===== config.mk =====
export PLATFORM = asap7
export DESIGN_NAME = seq_divider
export DESIGN_NICKNAME = d
export VERILOG_FILES = /design/src/rtl/seq_div_pkg.sv /design/src/rtl/seq_div_step.sv /design/src/rtl/seq_divider.sv
export SDC_FILE = /design/constraint.sdc
export NUM_CORES = 1
export LEC_CHECK = 0
export ABC_AREA = 1
export BUFFER_PORTS_ARGS = -buffer_cell BUFx4_ASAP7_75t_R
export CORE_MARGIN = 0.75
export CORE_UTILIZATION = 50
export CORNER = BC
export DETAILED_ROUTE_END_ITERATION = 7
export PLACE_DENSITY = 0.73
export SLEW_MARGIN = 20
export SYNTH_ARGS = -nofsm -noshare
export SYNTH_HDL_FRONTEND = slang
export SYNTH_HIERARCHICAL = 1
export SYNTH_MINIMUM_KEEP_SIZE = 0
export SYNTH_SLANG_ARGS = --single-unit

===== constraint.sdc =====
# times in ps, capacitances in fF
create_clock -name clk -period 310 [get_ports clk]
set_clock_uncertainty 5 [all_clocks]
set_input_delay 15.5 -clock clk [delete_from_list [all_inputs] [get_ports clk]]
set_output_delay 15.5 -clock clk [all_outputs]
set_load 3 [all_outputs]

===== src/rtl/seq_div_pkg.sv =====
// Shared types and default widths for the sequential restoring divider.
package seq_div_pkg;

  typedef enum logic [1:0] {
    IDLE = 2'd0,
    CALC = 2'd1,
    DONE = 2'd2
  } div_state_t;

  localparam int DIVIDEND_W_DEF = 16;
  localparam int DIVISOR_W_DEF  = 8;
  localparam int CNT_W_DEF      = $clog2(DIVIDEND_W_DEF);

endpackage


===== src/rtl/seq_div_step.sv =====
// One restoring-division iteration: shift the next dividend bit into the
// partial remainder, then subtract the divisor if it fits.
module seq_div_step
  import seq_div_pkg::*;
#(
  parameter int DIVISOR_W = DIVISOR_W_DEF
) (
  input  logic [DIVISOR_W-1:0] rem,
  input  logic                 q_msb,
  input  logic [DIVISOR_W-1:0] divisor,
  output logic [DIVISOR_W-1:0] next_rem,
  output logic                 q_bit
);

  logic [DIVISOR_W-1:0] t_low;
  logic [DIVISOR_W-1:0] diff;
  logic                 borrow;

  // t = {rem, q_msb} is DIVISOR_W+1 bits; its top bit set means t >= divisor
  // outright, and the low-bit difference is then still the correct remainder.
  assign t_low          = {rem[DIVISOR_W-2:0], q_msb};
  assign {borrow, diff} = {1'b0, t_low} - {1'b0, divisor};
  assign q_bit          = rem[DIVISOR_W-1] | ~borrow;
  assign next_rem       = q_bit ? diff : t_low;

endmodule


===== src/rtl/seq_divider.sv =====
// Sequential unsigned restoring divider with valid/ready handshakes on both sides.
// Optional early zero-divisor detection: SEQ_DIVIDER_ZERO_CHECK_EN.
module seq_divider
  import seq_div_pkg::*;
#(
  parameter int DIVIDEND_W = DIVIDEND_W_DEF,
  parameter int DIVISOR_W  = DIVISOR_W_DEF
) (
  input  logic                  clk,
  input  logic                  reset,
  input  logic                  in_valid,
  output logic                  in_ready,
  input  logic [DIVIDEND_W-1:0] dividend,
  input  logic [DIVISOR_W-1:0]  divisor,
  output logic                  out_valid,
  input  logic                  out_ready,
  output logic [DIVIDEND_W-1:0] quotient,
  output logic [DIVISOR_W-1:0]  remainder,
  output logic                  div_by_zero
);

  localparam int CNT_W = $clog2(DIVIDEND_W);

  div_state_t            state, state_next;
  logic [DIVIDEND_W-1:0] q_reg;
  logic [DIVISOR_W-1:0]  rem_reg;
  logic [DIVISOR_W-1:0]  divisor_reg;
  logic [CNT_W-1:0]      cnt;
  logic [DIVISOR_W-1:0]  step_rem;
  logic                  step_bit;
  logic [DIVIDEND_W-1:0] q_shifted;
  logic                  zero_div;

  seq_div_step #(
    .DIVISOR_W (DIVISOR_W)
  ) u_step (
    .rem      (rem_reg),
    .q_msb    (q_reg[DIVIDEND_W-1]),
    .divisor  (divisor_reg),
    .next_rem (step_rem),
    .q_bit    (step_bit)
  );

  assign q_shifted = {q_reg[DIVIDEND_W-2:0], step_bit};
  assign in_ready  = (state == IDLE) && !reset;

`ifdef SEQ_DIVIDER_ZERO_CHECK_EN
  assign zero_div = (divisor == '0);
`else
  assign zero_div = 1'b0;
`endif

  // NOTE: every signal driven here gets a default before the case so no path
  // leaves it unassigned, which would otherwise infer a latch.
  always_comb begin
    state_next = state;
    unique case (state)
      IDLE:    if (in_valid) state_next = zero_div ? DONE : CALC;
      CALC:    if (cnt == '0) state_next = DONE;
      DONE:    if (out_ready) state_next = IDLE;
      default: state_next = IDLE;
    endcase
  end

  // NOTE: sequential state uses non-blocking assignments so every flop samples
  // the pre-edge values, independent of statement order.
  always_ff @(posedge clk) begin
    if (reset) begin
      state       <= IDLE;
      q_reg       <= '0;
      rem_reg     <= '0;
      divisor_reg <= '0;
      cnt         <= '0;
      quotient    <= '0;
      remainder   <= '0;
      out_valid   <= 1'b0;
    end else begin
      state <= state_next;
      unique case (state)
        IDLE: begin
          if (in_valid) begin
            q_reg       <= dividend;
            divisor_reg <= divisor;
            rem_reg     <= '0;
            cnt         <= CNT_W'(DIVIDEND_W - 1);
            // Early zero-divisor result matches what the full iteration would give.
            if (zero_div) begin
              quotient  <= '1;
              remainder <= dividend[DIVISOR_W-1:0];
              out_valid <= 1'b1;
            end
          end
        end
        CALC: begin
          q_reg   <= q_shifted;
          rem_reg <= step_rem;
          cnt     <= cnt - CNT_W'(1);
          if (cnt == '0) begin
            quotient  <= q_shifted;
            remainder <= step_rem;
            out_valid <= 1'b1;
          end
        end
        DONE: begin
          if (out_ready) out_valid <= 1'b0;
        end
        default: ;
      endcase
    end
  end

`ifdef SEQ_DIVIDER_ZERO_CHECK_EN
  always_ff @(posedge clk) begin
    if (reset) begin
      div_by_zero <= 1'b0;
    end else if (state == IDLE && in_valid) begin
      div_by_zero <= zero_div;
    end
  end
`else
  assign div_by_zero = 1'b0;
`endif

endmodule


==> results of run 1 <==
cell type report:
class                           count  area, um2  area share, %
Clock inverter                      4      0.350          0.477
Clock buffer                       12       2.03           2.76
Tie cell                            1     0.0437         0.0596
Inverter                           94       4.23           5.76
Timing Repair Buffer               93       8.47           11.5
Multi-Input combinational cell    319       37.5           51.1
Tap cell                           82       2.39           3.26
Sequential cell                    63       18.4           25.0
synthesized netlist by cell type, drive strengths merged (10+ instances only):
cell	n
AND3	10
BUF	31
OAI21	45
NOR3	19
OA21	24
XOR2	10
NAND2	41
NOR2	59
AOI21	50
DFFHQN	63
NAND3	26
INV	94
AO21	17
final timing paths:
path                                     to  slack, ps  cells past startpoint
setup / recovery    rem_reg[4]$_SDFFE_PP0P_         32                     14
hold reg to reg   remainder[5]$_SDFFE_PP0P_         38                      3
hold / removal       out_valid$_SDFFE_PP0P_       -0.2                      2
setup reg to reg    rem_reg[4]$_SDFFE_PP0P_         32                     14
where the power goes:
part,internal [mW],switching (mW)
sequential,0.341,0.0186
clock,0.185,0.129
combinational,0.157,0.257
routing by layer:
layer	vias to the layer above	global-route usage, %	share of wire (%)
M3	122	16.6	49
M5	0	1.99	2.6
M4	42	2.32	4.7
M7	-	0	0
M1	1739	-	-
M2	2112	18.3	43
M6	0	0	0
per-stage QoR:
| step | power [mW] | cell area (um2) | setup slack, ps |
|---|---|---|---|
| after floorplan | 0.765 | 64.1 | 36.9 |
| after global placement | 0.774 | 68.6 | 32.0 |
| after detailed placement | 0.778 | 68.6 | 28.6 |
| after CTS | 1.09 | 73.4 | 32.0 |
| after global routing | 1.12 | 73.4 | 21.1 |
| final | 1.09 | 73.4 | 31.7 |
repair_timing:
item                                   4_1_cts  5_1_grt
setup buffers                                0        0
endpoints found under the hold margin       26        0
hold buffers                                34        0
cells by family after synthesis:
kind of cell             count (synthesis)  share of synthesized area [%]
XOR/XNOR                                15                           3.82
AO/OA/AOI/OAI                          139                           24.2
other                                    1                         0.0682
adder cells (fa/ha/maj)                  1                          0.318
flip-flops                              63                           28.7
buffers and inverters                  125                           12.7
AND/OR/NAND/NOR                        164                           30.3
==> flow_summary.ini, run 1 <==
[worst_setup_path]
crit_chain = INVx1 -> INVx1 -> NAND2x1 -> INVx1 -> FAx1 -> INVx1 -> NOR2x1 -> OAI21x1 -> NOR2x2 -> OR2x2 -> NAND2x2 -> NAND2x2 -> AND3x1 -> OA21x2
cp_max_fo = 9
cp_common_cell = INVx1
cp-startpoint = q_reg[15]$_SDFFE_PP0P_
worstReg2RegStart = q_reg[15]$_SDFFE_PP0P_
crit_slowest_cell = DFFHQNx1
worstPathRequired_ps = 344
cp-end-kind = register
criticalPathCategory = register to register
cp_top_family = simple AND/OR/NAND/NOR gates
cp.arrival_ps = 313
max_stage_delay_ps = 39
critPathLaunchType = register
cp.buffers_inverters = 4

[synth]
synthCells = 508
synth_top_area_share_pct = 28.7
synth_seq_cells = 63
synth_nets = 537
syn_avg_cell_area_um2 = 0.126
netlist-cell-type-count = 33
synth-async-reset-ratio_pct = 0
synth.area.top_cells = DFFHQNx1 (29%), AOI21x1 (9.1%), OAI21x1 (8.2%), NAND3x1 (6.5%), INVx1 (6.1%)
synth-main-ff-cell = DFFHQNx1
yosys.area.top_type = DFFHQNx1
yosysWarningCount = 33
yosysSeqAreaShare_pct = 28.7
netlist_area_um2 = 64.1

[floorplanning]
rows = 41
dieArea_um2 = 164
io-pin-count = 55
start_util_pct = 51.3
core_area_um2 = 125
die_w_um = 12.8
die_y_um = 12.8

[layout]
final_cell_count_no_fill = 668
final_util_pct = 58.8
layout.nets = 610
final_cell_mix = INVx1 (90), DFFHQNx1 (63), BUFx4 (62), AOI21x1 (50), OAI21x1 (45)
post_route_cells_drive_above_1_share_pct = 31.2
nFillCells = 661
num_antenna_cells = 0
syn2layout_area_growth_pct = 14.5
mostFrequentLayoutCell = INVx1

[power]
leakagePower_nw = 45.1
power_density_mw_per_mm2 = 14800
vdd_drop_max_uv = 5640

[route]
drt_iter0_markers = 90
wl_m4_um = 48
ant_nets = 0
routedWlPerCell_um = 1.54
avgViaCountPerCell = 6.01
drtPass1Iterations = 3
remaining_drc_errors = 0
m3_length_um = 506
wirelength_mm = 1.03
wirelength_m2_um = 446
vias = 4015

[sta]
setup_viol = 0
rsz0062_at_grt = false
tightest_slew_ps = 140
hold-worst-slack_ps = -0.245
setup_tns_ps = 0
fmax_mhz = 3590
finalCritPeriodShare_pct = 89.8
fin_crit_ps = 278
final-hold-violation-count = 2
slew-limit-headroom_pct = 56.3
slew_viol_final = 0

[placement]
dp.cells = 618
port_buffers = 53
gp_congestion = 0.542
place.detailed.hpwl_um = 765

[hold_path]
hold_class = input port to register
min_from = reset

[grt]
grt_pass1_vias = 4042
grt_max_degree = 47
grt_pass1_wl_mm = 1.74
grt.total_usage_pct = 8.08
grt-ovfl-total = 0

[clock_tree]
cts.htree.levels = 3
clk_latency_ps = 47
numClockSinks = 63
root_buffer = BUFx4
clock_path_buffers = 2
numCtsBuffers = 9
post_cts.resized_instances = 0
tritoncts = built
cts.clk_slew.worst_paths_ps = 17

[outcome]
violations = negative hold slack
status = complete, but fails checks

[run]
drv_cap = 0
Note: power is estimated with default switching activity, not from simulation.
==> run 2, diff against run 1 <==
--- a/config.mk
+++ b/config.mk
@@ -5,13 +5,14 @@
 export SDC_FILE = /design/constraint.sdc
 export NUM_CORES = 1
 export LEC_CHECK = 0
-export ABC_AREA = 1
+export ABC_AREA = 0
 export BUFFER_PORTS_ARGS = -buffer_cell BUFx4_ASAP7_75t_R
 export CORE_MARGIN = 0.75
 export CORE_UTILIZATION = 50
 export CORNER = BC
 export DETAILED_ROUTE_END_ITERATION = 7
-export PLACE_DENSITY = 0.73
+export MAX_ROUTING_LAYER = M5
+export PLACE_DENSITY = 0.74
 export SLEW_MARGIN = 20
 export SYNTH_ARGS = -nofsm -noshare
 export SYNTH_HDL_FRONTEND = slang
==> flow_summary.ini, run 2 <==
[route]
drt_iter0_markers = 88
remaining_drc_errors = 0
wirelength_um = 912
routedWlPerCell_um = 1.66
ant_nets = 0
drtPass1Iterations = 3
avgViaCountPerCell = 6.54
vias = 3605

[sta]
rsz0062_at_grt = false
final-hold-violation-count = 0
slew_viol_final = 0
setup_tns_ps = 0
slew-limit-headroom_pct = 59.1
setup_viol = 0
fin_crit_ps = 290
fmax_mhz = 3450
finalCritPeriodShare_pct = 93.6
tightest_slew_ps = 131

[synth]
synth-main-ff-cell = DFFHQNx1
synthCells = 378
yosysSeqAreaShare_pct = 36.5
synth.most_common_cell = DFFHQNx1
synth_top_area_share_pct = 36.5
netlist-cell-type-count = 41
synth_nets = 407
yosys.area.top_type = DFFHQNx1
synth-async-reset-ratio_pct = 0
netlist_area_um2 = 50.3
synth_seq_cells = 63
synth_common_cells = DFFHQNx1 (63), INVx1 (59), NAND2x1 (56), OA211x2 (40), AND2x2 (20)
synth.area.top_cells = DFFHQNx1 (37%), NAND2x1 (9.7%), OA211x2 (9.3%), AOI221x1 (6.5%), INVx1 (5.1%)
syn_avg_cell_area_um2 = 0.133
yosysWarningCount = 33

[layout]
num_antenna_cells = 0
post_route_cells_drive_above_1_share_pct = 48.6
final_util_pct = 63.9
syn2layout_area_growth_pct = 23.5
final_cell_count_no_fill = 551
final_cell_mix = DFFHQNx1 (63), BUFx2 (60), INVx1 (59), NAND2x1 (56), BUFx4 (53)
multi_input_area_um2 = 26.9
nFillCells = 499
mostFrequentLayoutCell = DFFHQNx1
layout.nets = 503
regArea_um2 = 18.4

[clock_tree]
numClockSinks = 63
cts.clk_slew.worst_paths_ps = 28
numCtsBuffers = 9
tritoncts = built
clock_path_buffers = 2
post_cts.resized_instances = 0
clk_latency_ps = 47
root_buffer = BUFx2
cts.htree.levels = 3

[worst_setup_path]
cp_max_fo = 8
critPathLaunchType = register
cp_common_cell = INVx1
max_stage_delay_ps = 43
ff2ff_setup_slack_ps = 20
cp.arrival_ps = 324
crit_chain = INVx1 -> INVx1 -> AND2x2 -> FAx1 -> INVx1 -> MAJx2 -> AOI21x1 -> AOI221x1 -> BUFx6f -> INVx4 -> OA31x2 -> XOR2x1 -> AO32x1 -> AND2x2
crit_slowest_cell = DFFHQNx1
cp-end-kind = register
cp.buffers_inverters = 5
reg2regPathDepth = 14
criticalPathCategory = register to register
worstReg2RegStart = q_reg[15]$_SDFFE_PP0P_
cp_top_family = compound AO/OA/AOI/OAI gates
reg2reg_to = rem_reg[7]$_SDFFE_PP0P_
worstPathRequired_ps = 344

[hold_path]
min_from = reset
hold-path-cell-count = 3
holdPathEnd = q_reg[1]$_SDFFE_PP0P_
hold_class = input port to register

[power]
pwr-share-comb_pct = 31.3
clock_power_share_pct = 30.1
p_int_uw = 669
power_frac_seq_pct = 38.6
swShare_pct = 30.7
power_density_mw_per_mm2 = 15600
power.net_switching_uw = 297
leakagePower_nw = 39.7
vdd_drop_max_uv = 5000

[floorplanning]
die_w_um = 11.5
die_y_um = 11.5
dieArea_um2 = 133
start_util_pct = 51.8
core_area_um2 = 97.1
io-pin-count = 55
rows = 36

[outcome]
status = finished, final reports clean

[grt]
grt.total_usage_pct = 11.4
grt-ovfl-total = 0
grt_pass1_vias = 3492
grt_pass1_wl_mm = 1.54
grt_max_degree = 32

[run]
drv_cap = 0

[placement]
port_buffers = 53
place.detailed.hpwl_um = 626
dp.cells = 483
gp_congestion = 0.660
==> run 2: cell families (layout without fill, tap and decap cells) <==
family	count (synthesis)	after routing	synth area share (%)
compound gates	109	109	28.5
simple gates	101	101	18.9
buf+inv	85	186	9.95
flops	63	63	36.5
xor+xnor	15	15	4.87
fa+ha+maj	4	4	1.19
other cells	1	1	0.0870
==> run 2: power by group through the flow <==
| stage | Clock, mW | Combinational, mW | Sequential, mW |
|---|---|---|---|
| finish | 0.290 | 0.303 | 0.373 |
| global route | 0.302 | 0.316 | 0.375 |
| CTS | 0.291 | 0.297 | 0.373 |
| detailed placement | 0 | 0.282 | 0.385 |
| global placement | 0 | 0.279 | 0.385 |
| floorplan | 0 | 0.245 | 0.381 |
==> run 2: timing repair <==
| action | 4_1_cts | 5_1_grt |
|---|---|---|
| hold endpoints to repair | 28 | 0 |
| setup buffers | 0 | 1 |
| setup endpoints to repair | 0 | 1 |
| hold buffers | 51 | 0 |
==> run 2: worst max path at each step <==
stage / endpoint / slack (ps) / depth (start not counted) / from
final: rem_reg[7]$_SDFFE_PP0P_ / 20 / 14 / q_reg[15]$_SDFFE_PP0P_
after global routing: rem_reg[7]$_SDFFE_PP0P_ / 10 / 14 / q_reg[15]$_SDFFE_PP0P_
after CTS: rem_reg[7]$_SDFFE_PP0P_ / 8 / 13 / q_reg[15]$_SDFFE_PP0P_
after detailed placement: rem_reg[7]$_SDFFE_PP0P_ / 9 / 13 / q_reg[15]$_SDFFE_PP0P_
after global placement: rem_reg[7]$_SDFFE_PP0P_ / 15 / 13 / q_reg[15]$_SDFFE_PP0P_
after floorplan: rem_reg[7]$_SDFFE_PP0P_ / 25 / 13 / q_reg[15]$_SDFFE_PP0P_
==> run 2: final cells by class <==
| cell class | count | share of cell area (%) |
|---|---|---|
| tie cells | 1 | 0.0704 |
| multi-input cells | 229 | 43.2 |
| inverters | 61 | 4.39 |
| well taps | 72 | 3.38 |
| flip-flops and latches | 63 | 29.6 |
| clock inverters | 3 | 0.798 |
| clock buffers | 13 | 3.03 |
| repair buffers | 109 | 15.5 |
==> run 2: worst min-delay path, delay by kind of cell <==
kind / cells / cell delay, ps
compound gates: 1 / 13
buf+inv: 2 / 37
==> run 2: metal layers <==
layer	GRT usage, %	wire [um]	share of wire [%]	vias up
M2	20.0	375	41	1928
M3	17.1	437	48	166
M7	-	0	0	-
M6	-	0	0	0
M5	3.41	34	3.7	0
M1	-	-	-	1466
M4	2.18	65	7.1	45
==> run 2: per-stage QoR <==
step	hold slack (ps)	power [mW]	cell area, um2	setup WS (ps)
finish	2.10	0.966	62.1	19.9
global route	1.08	0.993	62.1	9.96
CTS	0.138	0.961	62.0	7.81
detailed placement	37.6	0.667	55.9	8.91
global placement	37.3	0.664	55.9	15.2
floorplan	17.2	0.625	50.3	24.6
==> run 3, diff against run 2 <==
--- a/config.mk
+++ b/config.mk
@@ -8,11 +8,11 @@
 export ABC_AREA = 0
 export BUFFER_PORTS_ARGS = -buffer_cell BUFx4_ASAP7_75t_R
 export CORE_MARGIN = 0.75
-export CORE_UTILIZATION = 50
+export CORE_UTILIZATION = 57
 export CORNER = BC
 export DETAILED_ROUTE_END_ITERATION = 7
 export MAX_ROUTING_LAYER = M5
-export PLACE_DENSITY = 0.74
+export PLACE_DENSITY = 0.83
 export SLEW_MARGIN = 20
 export SYNTH_ARGS = -nofsm -noshare
 export SYNTH_HDL_FRONTEND = slang
==> flow_summary.ini, run 3 (synthesis gave the netlist of run 2 again) <==
[sta]
slew_viol_final = 0
fmax_mhz = 3370
final-hold-violation-count = 0
hold-worst-slack_ps = 1.61
tightest_slew_ps = 89.7
fin_crit_ps = 297
slew-limit-headroom_pct = 72.0
setup_viol = 0
setup_tns_ps = 0
rsz0062_at_grt = false
finalCritPeriodShare_pct = 95.7

[route]
m3_length_um = 456
ant_nets = 0
vias = 3665
drtPass1Iterations = 4
wirelength_um = 914
routedWlPerCell_um = 1.67
remaining_drc_errors = 0
wl_m4_um = 70
avgViaCountPerCell = 6.70
wirelength_m2_um = 354
drt_iter0_markers = 76

[worst_setup_path]
reg2regPathDepth = 13
cp_common_cell = INVx1
ff2ff_setup_slack_ps = 13
critPathLaunchType = register
max_stage_delay_ps = 43
cp-end-kind = register
crit_chain = INVx1 -> INVx1 -> AND2x2 -> FAx1 -> INVx1 -> MAJx2 -> AOI21x1 -> AOI221x1 -> INVx4 -> OA31x2 -> XOR2x1 -> AO32x1 -> AND2x2
cp-startpoint = q_reg[15]$_SDFFE_PP0P_
worstReg2RegStart = q_reg[15]$_SDFFE_PP0P_
criticalPathCategory = register to register
crit_slowest_cell = DFFHQNx1
worstPathRequired_ps = 343
cp.arrival_ps = 330
reg2reg_to = rem_reg[7]$_SDFFE_PP0P_
cp_max_fo = 8

[placement]
dp.cells = 480
place.detailed.hpwl_um = 624
port_buffers = 53
gp_congestion = 0.615

[run]
drv_cap = 0

[layout]
final_cell_count_no_fill = 547
nFillCells = 427
final_cell_mix = DFFHQNx1 (63), INVx1 (59), BUFx2 (58), NAND2x1 (56), BUFx4 (53)
multi_input_area_um2 = 26.9
post_route_cells_drive_above_1_share_pct = 48.6
num_antenna_cells = 0
regArea_um2 = 18.4
syn2layout_area_growth_pct = 22.9
layout.nets = 503
final_util_pct = 72.0
mostFrequentLayoutCell = DFFHQNx1

[power]
leakagePower_nw = 39.5
power.net_switching_uw = 297
power_density_mw_per_mm2 = 15300
power_frac_seq_pct = 39.4
pwr-share-comb_pct = 32.1
clock_power_share_pct = 28.5
p_int_uw = 649
p_total_uw = 946
vdd_drop_max_uv = 4530
swShare_pct = 31.4

[clock_tree]
tritoncts = built
clock_path_buffers = 2
root_buffer = BUFx2
numClockSinks = 63
cts.clk_slew.worst_paths_ps = 26
cts.htree.levels = 3
numCtsBuffers = 9
clk_latency_ps = 46

[floorplanning]
dieArea_um2 = 119
rows = 34
start_util_pct = 58.6
die_y_um = 10.9
core_area_um2 = 85.8
io-pin-count = 55
die_w_um = 10.9

[hold_path]
min_from = dividend[15]
hold-path-cell-count = 4
hold_class = input port to register
holdPathEnd = q_reg[15]$_SDFFE_PP0P_

[outcome]
status = finished, final reports clean

[grt]
grt-ovfl-total = 0
grt_pass1_vias = 3514
grt_pass1_wl_mm = 1.50
grt.total_usage_pct = 12.2
grt_max_degree = 32
run 3: worst max path at each step:
stage | endpoint | slack (ps) | cells past startpoint
after detailed placement | rem_reg[7]$_SDFFE_PP0P_ | 6 | 13
after CTS | rem_reg[7]$_SDFFE_PP0P_ | 5 | 13
after global routing | rem_reg[7]$_SDFFE_PP0P_ | 5 | 13
after floorplan | rem_reg[7]$_SDFFE_PP0P_ | 25 | 13
final | rem_reg[7]$_SDFFE_PP0P_ | 13 | 13
after global placement | rem_reg[7]$_SDFFE_PP0P_ | 16 | 13
run 3: timing repair:
action,4_1_cts,5_1_grt
hold buffers,48,1
setup buffers,0,2
hold endpoints to repair,27,1
setup endpoints to repair,0,3
resized for setup,0,0
run 3: power groups by stage:
stage               Sequential, mW  Clock [mW]  Combinational, mW
floorplan                    0.381           0              0.245
global placement             0.384           0              0.279
detailed placement           0.385           0              0.282
CTS                          0.373       0.269              0.296
global route                 0.375       0.279              0.316
finish                       0.373       0.270              0.303
run 3: final cells by class:
cell class | count | area share (%)
Clock inverter | 3 | 0.850
Sequential cell | 63 | 29.7
Tap cell | 68 | 3.21
Tie cell | 1 | 0.0708
Clock buffer | 13 | 2.71
Timing Repair Buffer | 109 | 15.5
Multi-Input combinational cell | 229 | 43.5
Inverter | 61 | 4.41
run 3: metrics by stage:
step           setup WS (ps)  area (um2)
2_1_floorplan           24.6        50.3
3_3_place_gp            16.0        55.8
3_5_place_dp            5.80        55.8
4_1_cts                 5.49        61.5
5_1_grt                 4.59        61.8
6_report                13.3        61.8
run 3: worst max-delay path: cells and delay by family, from the launching register on:
family | cells | cell delay, ps
AOI/OAI and AO/OA | 4 | 85
xor gates and xnor gates | 1 | 17
adders and majority gates | 2 | 46
buffers and inverters | 4 | 59
DFF | 1 | 43
and+or+nand+nor | 2 | 33
run 3: metal layers:
| metal | GRT usage, % | part of all wire, % | up-vias |
|---|---|---|---|
| M7 | - | 0 | - |
| M6 | - | 0 | 0 |
| M5 | 3.45 | 3.5 | 0 |
| M4 | 2.11 | 7.7 | 50 |
| M3 | 18.9 | 50 | 194 |
| M2 | 21.2 | 39 | 1953 |
| M1 | - | - | 1468 |
